`config.mk`:
```
export PLATFORM = asap7
export DESIGN_NAME = i2c_codec_target
export DESIGN_NICKNAME = d
export VERILOG_FILES = /design/src/rtl/i2c_codec_target.sv
export SDC_FILE = /design/constraint.sdc
export NUM_CORES = 1
export LEC_CHECK = 0
export ABC_CLOCK_PERIOD_IN_PS = 220
export BUFFER_PORTS_ARGS = -buffer_cell BUFx2_ASAP7_75t_R
export CAP_MARGIN = 20
export CORE_UTILIZATION = 52
export CORNER = TC
export CTS_CLUSTER_SIZE = 24
export DETAILED_ROUTE_END_ITERATION = 16
export GPL_TIMING_DRIVEN = 0
export PLACE_DENSITY = 0.78
export SLEW_MARGIN = 5
export SYNTH_ARGS = -nofsm -noshare
export SYNTH_HDL_FRONTEND = slang
export SYNTH_SLANG_ARGS = --single-unit
```
`constraint.sdc`:
```
# times in ps, capacitances in fF
create_clock -name i_clk -period 220 [get_ports i_clk]
set_input_delay 11 -clock i_clk [delete_from_list [all_inputs] [get_ports i_clk]]
set_output_delay 11 -clock i_clk [all_outputs]
set_load 5 [all_outputs]
```
`src/rtl/i2c_codec_target.sv`:
```
// i2c_codec_target
//   I2C target modelling the write side of the WM8731 control port.
//   Decodes 3-byte register writes (addr byte, {reg[6:0], d[8]}, d[7:0])
//   and presents each completed write as a one-cycle strobe. SCL and SDA
//   are oversampled on i_clk, which must run at least 8x the SCL rate.
//
// Ports
//   i_clk, i_rst_n      system clock, async active-low reset
//   i_scl, i_sda        bus inputs (asynchronous to i_clk)
//   o_sda_oe            1 = pull SDA low (ACK)
//   o_reg_addr/_data    register address/data of the last completed write
//   o_reg_valid         one-cycle strobe, addr/data valid in the same cycle
//   o_busy              1 from START to STOP
//   o_err               one-cycle strobe on protocol error
//   i_rd_addr/o_rd_data shadow register read port
//
// Build option
//   I2C_CODEC_TARGET_SHADOW_EN: builds a 16x9 shadow register file fed by
//   the write strobe; without it o_rd_data is tied to 0.

module i2c_codec_target #(
    parameter logic [6:0] DEV_ADDR    = 7'h1A,
    parameter int         SYNC_STAGES = 2
) (
    input  logic       i_clk,
    input  logic       i_rst_n,
    input  logic       i_scl,
    input  logic       i_sda,
    output logic       o_sda_oe,
    output logic [6:0] o_reg_addr,
    output logic [8:0] o_reg_data,
    output logic       o_reg_valid,
    output logic       o_busy,
    output logic       o_err,
    input  logic [3:0] i_rd_addr,
    output logic [8:0] o_rd_data
);

    typedef enum logic [2:0] {
        IDLE, ADDR, ACK_ADDR, HI, ACK_HI, LO, ACK_LO, IGNORE
    } state_e;

    // Synchronizers and edge detection; idle bus is high.
    logic [SYNC_STAGES-1:0] scl_sync_q, sda_sync_q;
    logic                   scl_prev_q, sda_prev_q;
    logic                   scl_s, sda_s;
    logic                   scl_rise, scl_fall, scl_edge, start, stop;

    always_ff @(posedge i_clk or negedge i_rst_n) begin
        if (!i_rst_n) begin
            scl_sync_q <= '1;
            sda_sync_q <= '1;
            scl_prev_q <= 1'b1;
            sda_prev_q <= 1'b1;
        end else begin
            scl_sync_q <= {scl_sync_q[SYNC_STAGES-2:0], i_scl};
            sda_sync_q <= {sda_sync_q[SYNC_STAGES-2:0], i_sda};
            scl_prev_q <= scl_s;
            sda_prev_q <= sda_s;
        end
    end

    assign scl_s    = scl_sync_q[SYNC_STAGES-1];
    assign sda_s    = sda_sync_q[SYNC_STAGES-1];
    assign scl_rise = scl_s & ~scl_prev_q;
    assign scl_fall = ~scl_s & scl_prev_q;
    assign scl_edge = scl_rise | scl_fall;
    // An SDA edge coinciding with an SCL edge is treated as data, not as
    // a bus condition.
    assign start    = ~sda_s & sda_prev_q & scl_s & ~scl_edge;
    assign stop     = sda_s & ~sda_prev_q & scl_s & ~scl_edge;

    // Frame FSM
    state_e      state_q, state_d;
    logic [2:0]  bit_cnt_q, bit_cnt_d;
    logic [7:0]  shift_q, shift_d;
    logic [7:0]  hi_q, hi_d;
    logic        byte_done_q, byte_done_d;   // 8 bits in, waiting for SCL fall
    logic        extra_q, extra_d;           // frame complete, further bytes are errors
    logic        err_done_q, err_done_d;     // extra-byte error already reported
    logic        sda_oe_q, sda_oe_d;
    logic [6:0]  reg_addr_q, reg_addr_d;
    logic [8:0]  reg_data_q, reg_data_d;
    logic        reg_valid_q, reg_valid_d;
    logic        busy_q, busy_d;
    logic        err_q, err_d;

    always_ff @(posedge i_clk or negedge i_rst_n) begin
        if (!i_rst_n) begin
            state_q     <= IDLE;
            bit_cnt_q   <= '0;
            shift_q     <= '0;
            hi_q        <= '0;
            byte_done_q <= 1'b0;
            extra_q     <= 1'b0;
            err_done_q  <= 1'b0;
            sda_oe_q    <= 1'b0;
            reg_addr_q  <= '0;
            reg_data_q  <= '0;
            reg_valid_q <= 1'b0;
            busy_q      <= 1'b0;
            err_q       <= 1'b0;
        end else begin
            state_q     <= state_d;
            bit_cnt_q   <= bit_cnt_d;
            shift_q     <= shift_d;
            hi_q        <= hi_d;
            byte_done_q <= byte_done_d;
            extra_q     <= extra_d;
            err_done_q  <= err_done_d;
            sda_oe_q    <= sda_oe_d;
            reg_addr_q  <= reg_addr_d;
            reg_data_q  <= reg_data_d;
            reg_valid_q <= reg_valid_d;
            busy_q      <= busy_d;
            err_q       <= err_d;
        end
    end

    always_comb begin
        state_d     = state_q;
        bit_cnt_d   = bit_cnt_q;
        shift_d     = shift_q;
        hi_d        = hi_q;
        byte_done_d = byte_done_q;
        extra_d     = extra_q;
        err_done_d  = err_done_q;
        sda_oe_d    = sda_oe_q;
        reg_addr_d  = reg_addr_q;
        reg_data_d  = reg_data_q;
        reg_valid_d = 1'b0;
        busy_d      = busy_q;
        err_d       = 1'b0;

        if (start) begin
            state_d     = ADDR;
            bit_cnt_d   = '0;
            byte_done_d = 1'b0;
            extra_d     = 1'b0;
            err_done_d  = 1'b0;
            sda_oe_d    = 1'b0;
            busy_d      = 1'b1;
        end else if (stop) begin
            state_d     = IDLE;
            byte_done_d = 1'b0;
            sda_oe_d    = 1'b0;
            busy_d      = 1'b0;
            // Address was acked but the write never completed.
            if (state_q inside {HI, ACK_HI, LO}) err_d = 1'b1;
        end else begin
            if (scl_rise && (state_q inside {ADDR, HI, LO, IGNORE})) begin
                shift_d   = {shift_q[6:0], sda_s};
                bit_cnt_d = bit_cnt_q + 3'd1;
                if (bit_cnt_q == 3'd7) begin
                    byte_done_d = (state_q != IGNORE);
                    if (state_q == IGNORE && extra_q && !err_done_q) begin
                        err_d      = 1'b1;
                        err_done_d = 1'b1;
                    end
                end
            end
            // Byte-complete and ACK transitions happen on SCL low so the
            // ACK level is set up before the 9th clock rises.
            if (scl_fall) begin
                unique case (state_q)
                    ADDR: if (byte_done_q) begin
                        byte_done_d = 1'b0;
                        if (shift_q == {DEV_ADDR, 1'b0}) begin
                            state_d  = ACK_ADDR;
                            sda_oe_d = 1'b1;
                        end else begin
                            state_d  = IGNORE;
                        end
                    end
                    HI: if (byte_done_q) begin
                        byte_done_d = 1'b0;
                        hi_d        = shift_q;
                        state_d     = ACK_HI;
                        sda_oe_d    = 1'b1;
                    end
                    LO: if (byte_done_q) begin
                        byte_done_d = 1'b0;
                        reg_addr_d  = hi_q[7:1];
                        reg_data_d  = {hi_q[0], shift_q};
                        reg_valid_d = 1'b1;
                        state_d     = ACK_LO;
                        sda_oe_d    = 1'b1;
                    end
                    ACK_ADDR: begin sda_oe_d = 1'b0; state_d = HI; end
                    ACK_HI:   begin sda_oe_d = 1'b0; state_d = LO; end
                    ACK_LO:   begin sda_oe_d = 1'b0; state_d = IGNORE; extra_d = 1'b1; end
                    default: ;
                endcase
            end
        end
    end

    assign o_sda_oe    = sda_oe_q;
    assign o_reg_addr  = reg_addr_q;
    assign o_reg_data  = reg_data_q;
    assign o_reg_valid = reg_valid_q;
    assign o_busy      = busy_q;
    assign o_err       = err_q;

`ifdef I2C_CODEC_TARGET_SHADOW_EN
    // Shadow copy of the codec registers; a write to R15 (codec reset)
    // clears the whole file rather than storing data.
    logic [8:0] shadow_q [16];

    always_ff @(posedge i_clk or negedge i_rst_n) begin
        if (!i_rst_n) begin
            for (int i = 0; i < 16; i++) shadow_q[i] <= '0;
        end else if (reg_valid_q) begin
            if (reg_addr_q == 7'h0F) begin
                for (int i = 0; i < 16; i++) shadow_q[i] <= '0;
            end else if (reg_addr_q[6:4] == 3'b000) begin
                shadow_q[reg_addr_q[3:0]] <= reg_data_q;
            end
        end
    end

    assign o_rd_data = shadow_q[i_rd_addr];
`else
    logic unused_rd_addr;
    assign unused_rd_addr = ^i_rd_addr;
    assign o_rd_data      = '0;
`endif

endmodule
```
==> flow_summary.json, run 1 <==
{
  "outcome": "finished with violations",
  "violations": "setup timing",
  "ys_async_sr_fraction_pct": 100,
  "grt-ovfl-total": 0,
  "avgViaCountPerCell": 5.58,
  "cp-end-kind": "flip-flop",
  "synth_seq_cells": 51,
  "yosysSeqAreaShare_pct": 56.0,
  "routedWlPerCell_um": 1.42,
  "routabilityCongestion": 0.529,
  "worst_setup_path_start_kind": "flip-flop",
  "r2r_slack_ps": -39,
  "yosys_warnings": 1,
  "final_core_util_pct": 70.8,
  "gr-usage-m4_pct": 2.55,
  "dpl.cell_count": 365,
  "tightest_slew_ps": 238,
  "skew_ps": 5.95,
  "synth_common_cells": "DFFASRHQNx1 (51), INVx1 (35), NAND2x1 (31), OA21x2 (28), AOI21x1 (14)",
  "startpoint": "state_q[1]",
  "yosysMostFrequentCell": "DFFASRHQNx1",
  "rows": 29,
  "antenna_cells": 0,
  "insertion_delay_ps": 57,
  "p_int_uw": 533,
  "pwr-share-clk_pct": 16.4,
  "seqPwrFrac_pct": 42.3,
  "cts_tree": "done",
  "die_w_um": 10.1,
  "r2r_cells": 7,
  "m2_usage_pct": 15.7,
  "r2r-end": "hi_q[5]",
  "port_buffers": 23,
  "syn_inst": 226,
  "grt_pass1_wl_um": 942,
  "cts_max_path_buffers": 2,
  "cts_root_buf": "BUFx2",
  "grt_pass1_vias": 2105,
  "peakVddDrop_v": 0.00464,
  "dp_hpwl_um": 397,
  "ios": 37,
  "netlist_area_sq_um": 34.5,
  "die_h_um": 10.1,
  "drtIter0Drc": 45,
  "area_growth_syn_to_layout_pct": 30.2,
  "clock_sink_count": 51,
  "drc_errors": 0,
  "wl_um": 574,
  "worstSetupPathType": "reg2reg",
  "cts_buffers": 5,
  "start_util_pct": 54.4,
  "crit_path_end": "hi_q[5]",
  "crit_arrival_ps": 301,
  "maxSlewViolCount": 0,
  "cap_viol_max_count": 0,
  "swShare_pct": 37.4,
  "avgSynthCellArea_sq_um": 0.153,
  "period_needed_ps": 259,
  "vias": 2247,
  "synth_top_cell_by_area": "DFFASRHQNx1",
  "dieArea_sq_um": 103,
  "holdWs_ps": 3.04,
  "busiest_layer": "M2",
  "netlist_top_cells_area": "DFFASRHQNx1 (56%), OA21x2 (8.3%), NAND2x1 (7.9%)",
  "clk_pin_slew_ps": 43,
  "synth_top_area_share_pct": 56.0,
  "drive_gt1_share_pct": 37.7,
  "htree_levels": 2,
  "slew_headroom_pct": 25.8,
  "ant_nets": 0,
  "rsz0062_at_grt": "true",
  "grt_util_m3_pct": 14.7,
  "ys.flop_type": "DFFASRHQNx1",
  "power_frac_comb_pct": 41.4,
  "core_sq_um": 63.4,
  "grt_start_max_net_pins": 52,
  "power_density_nw_per_um2": 19000,
  "fmax_mhz": 3860,
  "finalWorstSetupSlack_ps": -38.7,
  "crit_fanout": 6,
  "min_period_over_period_pct": 118,
  "yosys.cell_types.count": 26,
  "fin_nets": 352,
  "required_ps": 262,
  "p_sw_uw": 319,
  "final-hold-violation-count": 0,
  "dr.pass1.iters": 3,
  "hold_path.class": "in2async",
  "fillCellCount": 344,
  "grt_usage_pct": 7.19,
  "p_leak_uw": 0.0368,
  "r2r_start": "state_q[1]",
  "final_cell_count_no_fill": 403,
  "setup_violations": 37
}
[cells by family (layout without fill, tap and decap cells)]
| kind of cell | after synthesis | after routing | share of synthesized area [%] |
|---|---|---|---|
| simple gates | 69 | 69 | 18.6 |
| buf+inv | 52 | 113 | 8.79 |
| flops | 51 | 51 | 56.0 |
| compound gates | 50 | 50 | 15.4 |
| other cells | 2 | 60 | 0.254 |
| xor+xnor | 2 | 2 | 0.930 |
[sequential cells by signal, indices dropped and copies added (netlist names)]
name         count
o_reg_data       9
hi_q             8
shift_q          8
o_reg_addr       7
bit_cnt_q        3
state_q          3
scl_sync_q       2
sda_sync_q       2
byte_done_q      1
err_done_q       1
extra_q          1
o_busy           1
o_err            1
o_reg_valid      1
o_sda_oe         1
scl_prev_q       1
sda_prev_q       1
[layer usage]
metal	wire [um]	share of wire, %
M2	217	38
M4	46	8.0
M7	0	0
M6	0	0
M5	19	3.3
M3	291	51
[critical path, cell delays in order, from the launching register on]
cell,delay (ps)
DFFASRHQNx1,68
BUFx6f,25
OR2x2,26
OR2x2,25
OR3x1,35
BUFx6f,25
NAND2x1,12
OA21x2,24
[through the flow]
step | setup WS (ps) | setup TNS (ps) | power [uW] | cell area (sq um)
6_report | -38.7 | -623 | 852 | 44.9
5_1_grt | -43.2 | -802 | 880 | 44.9
4_1_cts | -35.8 | -635 | 816 | 43.5
3_5_place_dp | -39.1 | -694 | 658 | 40.6
3_3_place_gp | -38.1 | -628 | 652 | 40.6
2_1_floorplan | -25.5 | -337 | 604 | 37.3
[power groups by stage]
| stage | combinational (uW) | clock, uW | sequential [uW] |
|---|---|---|---|
| floorplan | 239 | 0 | 365 |
| global placement | 280 | 0 | 372 |
| detailed placement | 284 | 0 | 373 |
| CTS | 316 | 143 | 358 |
| global route | 367 | 149 | 364 |
| finish | 353 | 140 | 360 |
[repair_timing]
action / in CTS / in global routing
resized for setup: 5 / 13
endpoints found under the hold margin: 36 / 0
hold buffers: 9 / 0
endpoints found under the setup margin: 36 / 43
pin swaps: 3 / 10
setup buffers: 12 / 9
[final cells by class]
type	count	area [sq um]	area share, %
clock buffer	8	0.787	1.75
sequential	51	19.3	43.0
tie	60	2.62	5.84
buffer	17	1.82	4.06
inverter	35	1.56	3.47
multi-input combinational	121	12.5	27.8
timing repair buffer	53	4.64	10.3
tap	58	1.69	3.77
[placed cells by master, fill, tap and decap left out, types with 2 or more instances in the layout]
| cell type | instances |
|---|---|
| BUFx2 | 47 |
| AND2x2 | 9 |
| NAND2x1 | 27 |
| TIELOx1 | 9 |
| TIEHIx1 | 51 |
| DFFASRHQNx1 | 51 |
| AND3x1 | 7 |
| INVx2 | 2 |
| AND4x1 | 3 |
| OR3x1 | 7 |
| OR4x1 | 4 |
| INVx1 | 33 |
| BUFx3 | 15 |
| NAND2x2 | 4 |
| BUFx8 | 2 |
| AO21x1 | 3 |
| AOI21x1 | 14 |
| OAI21x1 | 2 |
| BUFx6f | 13 |
| OR2x2 | 2 |
| OA21x2 | 28 |
[how the worst min path moves through the flow]
stage	slack [ps]	end
after global placement	16	sda_sync_q[0]
after CTS	12	o_reg_data[6]
final	3	o_reg_data[6]
after detailed placement	16	sda_sync_q[0]
after floorplan	-16	scl_prev_q
after global routing	10	scl_sync_q[0]
Note: power is estimated with default switching activity, not from simulation.
==> inputs of run 2 (changes only) <==
Settings changed: CAP_MARGIN 20 to not set, GPL_TIMING_DRIVEN 0 to 1.
==> run 2 against run 1 <==
  * The run still ends with setup timing unresolved
  * Sequential power decreased by 4%
  * Global-route usage increased by 0.22 points
  * Register-to-register slack improved by 7 ps
  * Design area increased by 1.6%
  * Core utilization increased by 1.1 points
  * Combinational power increased by 12%
  * Critical path type unchanged
  * Largest cell class unchanged
  * Largest power group is now combinational logic
  * Highest routed layer unchanged
==> flow_summary.json, run 2 (synthesized netlist as in run 1, its figures left out) <==
{
  "outcome": "finished with violations",
  "violations": "setup timing",
  "ant_nets": 0,
  "cts_tree": "done",
  "clk_pin_slew_ps": 48,
  "tightest_slew_ps": 70.2,
  "cts_max_path_buffers": 2,
  "hold_path.class": "in2async",
  "peakVddDrop_v": 0.00522,
  "final-seq-area_sq_um": 19.3,
  "clock_sink_count": 51,
  "grt_pass1_wl_um": 971,
  "multiInputGateArea_sq_um": 12.3,
  "maxSlewViolCount": 0,
  "area_growth_syn_to_layout_pct": 32.2,
  "antenna_cells": 0,
  "worstSetupPathType": "reg2reg",
  "power_uw": 876,
  "core_sq_um": 63.4,
  "vias": 2385,
  "avgViaCountPerCell": 5.76,
  "r2r-end": "hi_q[4]",
  "fin_nets": 363,
  "worst_setup_path_start_kind": "flip-flop",
  "rsz0062_at_grt": "true",
  "cts_buffers": 5,
  "rows": 29,
  "htree_levels": 2,
  "grt-ovfl-total": 0,
  "place_ws_ps": -24.6,
  "drive_gt1_share_pct": 39.0,
  "die_w_um": 10.1,
  "largest_reg_flops": 9,
  "dp_hpwl_um": 444,
  "p_leak_uw": 0.0374,
  "cp-end-kind": "flip-flop",
  "r2r_slack_ps": -31,
  "final-hold-violation-count": 0,
  "ios": 37,
  "period_needed_ps": 251,
  "grt_usage_pct": 7.41,
  "crit_arrival_ps": 293,
  "port_buffers": 23,
  "r2r_start": "state_q[0]",
  "wl_um": 599,
  "die_h_um": 10.1,
  "fmax_mhz": 3980,
  "finalWorstSetupSlack_ps": -31.4,
  "setup_violations": 43,
  "insertion_delay_ps": 58,
  "crit_fanout": 6,
  "drc_errors": 0,
  "grt_start_max_net_pins": 38,
  "cts_root_buf": "BUFx2",
  "dr.pass1.iters": 4,
  "power_density_nw_per_um2": 19200,
  "fillCellCount": 332,
  "slew_headroom_pct": 78.1,
  "skew_ps": 7.03,
  "routedWlPerCell_um": 1.45,
  "dieArea_sq_um": 103,
  "start_util_pct": 54.4,
  "drtIter0Drc": 37,
  "min_period_over_period_pct": 114,
  "required_ps": 262,
  "r2r_cells": 6,
  "routabilityCongestion": 0.535,
  "grt_pass1_vias": 2170,
  "layout_common_cells": "DFFASRHQNx1 (51), TIEHIx1 (51), BUFx2 (41)",
  "cap_viol_max_count": 0
}
## run 2: cell types whose count changed in the layout (fill, tap and decap cells not counted), sizes merged
| cell | delta |
|---|---|
| BUF | +9 |
| INV | +2 |
## run 2: what timing repair did
item                       in CTS  in global routing
setup endpoints to repair      41                 43
setup buffers                   3                  3
hold buffers                   12                  0
gates resized for setup        12                  6
cloned                          4                  0
pin swaps                      10                  4
hold endpoints to repair       16                  0
## run 2: worst max path at each step
stage	start	to	cells past startpoint
2_1_floorplan	state_q[0]	hi_q[5]	7
3_3_place_gp	state_q[0]	hi_q[5]	6
3_5_place_dp	state_q[0]	hi_q[2]	6
4_1_cts	state_q[0]	hi_q[4]	6
5_1_grt	state_q[0]	hi_q[5]	6
6_report	state_q[0]	hi_q[4]	6
## run 2: power breakdown
part	internal, uW	switching (uW)
logic	197	200
registers	302	45.2
clock network	43.9	88.4
total	542	333
## run 2: final cells by class
cell class / count / area share (%)
Tie cell: 60 / 5.75
Multi-Input combinational cell: 121 / 27.1
Sequential cell: 51 / 42.4
Clock inverter: 2 / 0.415
Timing Repair Buffer: 81 / 16.0
Inverter: 35 / 3.45
Clock buffer: 6 / 1.18
Tap cell: 58 / 3.71
## run 2: layer usage
layer | up-vias | wire length, um | global-route usage, %
M3 | 150 | 293 | 15.1
M6 | 0 | 0 | 0
M5 | 0 | 20 | 2.03
M4 | 21 | 72 | 2.64
M7 | - | 0 | 0
M1 | 911 | - | -
M2 | 1303 | 212 | 16.5
## run 2: critical path, cell delays in order (launching register included)
cell	delay, ps
DFFASRHQNx1	86
OR2x2	34
OR2x2	24
OR3x1	33
BUFx6f	23
NAND2x1	11
OA21x2	23
## run 2: through the flow
step           hold WS, ps  utilization (%)  cells  TNS [ps]  area (sq um)
4_1_cts               10.2             70.9    411      -653          45.0
3_5_place_dp          16.5             66.9    384      -338          42.4
5_1_grt               8.68             71.9    414      -984          45.6
2_1_floorplan        -15.7                -    284      -337          37.3
3_3_place_gp          16.4             66.9    384      -176          42.4
6_report              9.59             71.9    414      -808          45.6
==> inputs of run 3 (changes only) <==
Settings changed: CORE_ASPECT_RATIO set to 0.5, MAX_ROUTING_LAYER set to M5.
==> run 3 against run 2 <==
  * The flow still finishes with violations (setup timing)
  * Flip-flop and latch count unchanged
  * Sequential share of layout area is 0.88 points higher
  * Die area rose by 1.9%
  * Combinational power down 4%
  * Design area down 2.0%
  * Final cell count decreased by 5.3%
  * First-iteration DRC count is 30% lower
  * Worst setup slack better by 6.1 ps
  * Wire length grew 1.8%
  * Non-clock buffer count shrank 6
  * Core utilization fell by 3.1 points
  * Critical endpoint is now err_done_q
  * Largest cell class unchanged
  * Highest routed layer unchanged
==> flow_summary.json, run 3 (synthesized netlist as in run 1, its figures left out) <==
{
  "fin_nets": 357,
  "hold_path.class": "in2async",
  "final_cell_count_no_fill": 392,
  "final-hold-violation-count": 0,
  "core_sq_um": 64.9,
  "drive_gt1_share_pct": 38.6,
  "period_needed_ps": 245,
  "largest_reg_flops": 9,
  "grt_pass1_wl_um": 994,
  "routabilityCongestion": 0.568,
  "grt_usage_pct": 9.84,
  "crit_path_top_delay_cell": "DFFASRHQNx1",
  "grt_start_max_net_pins": 29,
  "slew_headroom_pct": 74.4,
  "drc_errors": 0,
  "holdWs_ps": 1.38,
  "r2r_slack_ps": -25,
  "p_leak_uw": 0.0365,
  "maxSlewViolCount": 0,
  "violations": "setup timing",
  "dpl.cell_count": 364,
  "setup_violations": 33,
  "cts_tree": "done",
  "cts_buffers": 5,
  "tightest_slew_ps": 81.9,
  "clk_pin_slew_ps": 28,
  "cp-end-kind": "flip-flop",
  "finalWorstSetupSlack_ps": -25.4,
  "crit_arrival_ps": 290,
  "clock_sink_count": 51,
  "htree_levels": 2,
  "final-seq-area_sq_um": 19.3,
  "start_util_pct": 53.1,
  "power_density_nw_per_um2": 19400,
  "grt_pass1_vias": 2223,
  "die_w_um": 13.5,
  "area_growth_syn_to_layout_pct": 29.5,
  "routedWlPerCell_um": 1.56,
  "cts_max_path_buffers": 2,
  "crit_buf_inv": 0,
  "dp_hpwl_um": 432,
  "avgViaCountPerCell": 5.91,
  "place_ws_ps": -26.3,
  "dr.pass1.iters": 3,
  "dieArea_sq_um": 105,
  "drtIter0Drc": 26,
  "crit_chain": "OR3x1 -> OR5x1 -> OR3x1 -> AOI21x1",
  "max_stage_delay_ps": 81,
  "crit_fanout": 6,
  "cts_root_buf": "BUFx4",
  "die_h_um": 7.76,
  "worst_setup_path_start_kind": "flip-flop",
  "rows": 21,
  "grt-ovfl-total": 0,
  "crit_top_cell": "OR3x1",
  "critPathTopFamily": "simple AND/OR/NAND/NOR gates",
  "rsz0062_at_grt": "true",
  "multiInputGateArea_sq_um": 12.4,
  "min_period_over_period_pct": 112,
  "vias": 2316,
  "skew_ps": 3.95,
  "antenna_cells": 0,
  "fillCellCount": 342,
  "fmax_mhz": 4080,
  "peakVddDrop_v": 0.00596,
  "tns_ps": -544,
  "ios": 37,
  "port_buffers": 23,
  "cap_viol_max_count": 0,
  "ant_nets": 0,
  "insertion_delay_ps": 59,
  "outcome": "finished with violations",
  "layout_common_cells": "DFFASRHQNx1 (51), TIEHIx1 (51), BUFx2 (36)",
  "required_ps": 264,
  "worstSetupPathType": "reg2reg",
  "wl_um": 610
}
## run 3: cell types whose count changed in the layout (fill, tap and decap cells not counted), moves of 2 or more
cell / delta
BUFx2: -5
AND3x1: -2
BUFx3: -2
BUFx4: +5
BUFx6f: -4
## run 3: routing by layer
layer  GRT usage (%)  wire length (um)  vias up
M1                 -                 -      899
M2              17.0               232     1267
M3              14.8               301      130
M4              2.60                58       20
M5              2.66                18        0
M6                 -                 0        0
M7                 -                 0        -
## run 3: report_power, final
part           internal, uW  switching, uW  total, uW
registers               303           46.5        349
clock network          49.7           87.5        137
logic                   185            196        381
## run 3: what timing repair did
action | 4_1_cts | 5_1_grt
gates resized for setup | 8 | 11
endpoints found under the hold margin | 25 | 0
hold buffers | 12 | 0
pin swaps | 13 | 4
setup endpoints to repair | 42 | 42
setup buffers | 7 | 1
## run 3: worst paths after layout
path	from	end	cells past startpoint
worst max-delay path	state_q[0]	err_done_q	4
worst min-delay path	i_rst_n	sda_sync_q[1]	4
worst max register to register	state_q[0]	err_done_q	4
worst min register to register	scl_sync_q[0]	scl_sync_q[1]	1
max in group asynchronous	i_rst_n	state_q[2]	5
min in group i_clk	i_sda	sda_sync_q[0]	5
## run 3: final cells by class
class / instances / area share, %
Sequential cell: 51 / 43.3
Multi-Input combinational cell: 121 / 27.8
Timing Repair Buffer: 75 / 15.1
Tie cell: 60 / 5.87
Inverter: 35 / 3.59
Tap cell: 42 / 2.74
Clock buffer: 6 / 1.31
Clock inverter: 2 / 0.326
## run 3: through the flow
step	area, sq um	total power (uW)	util, %
6_report	44.7	868	68.8
5_1_grt	44.7	896	68.8
4_1_cts	44.1	855	68.0
3_5_place_dp	41.5	709	63.9
3_3_place_gp	41.5	703	63.9
2_1_floorplan	37.3	604	-
## run 3: worst min-delay path, delay by kind of cell
| family | cells | cell delay [ps] |
|---|---|---|
| buffers and inverters | 4 | 75 |
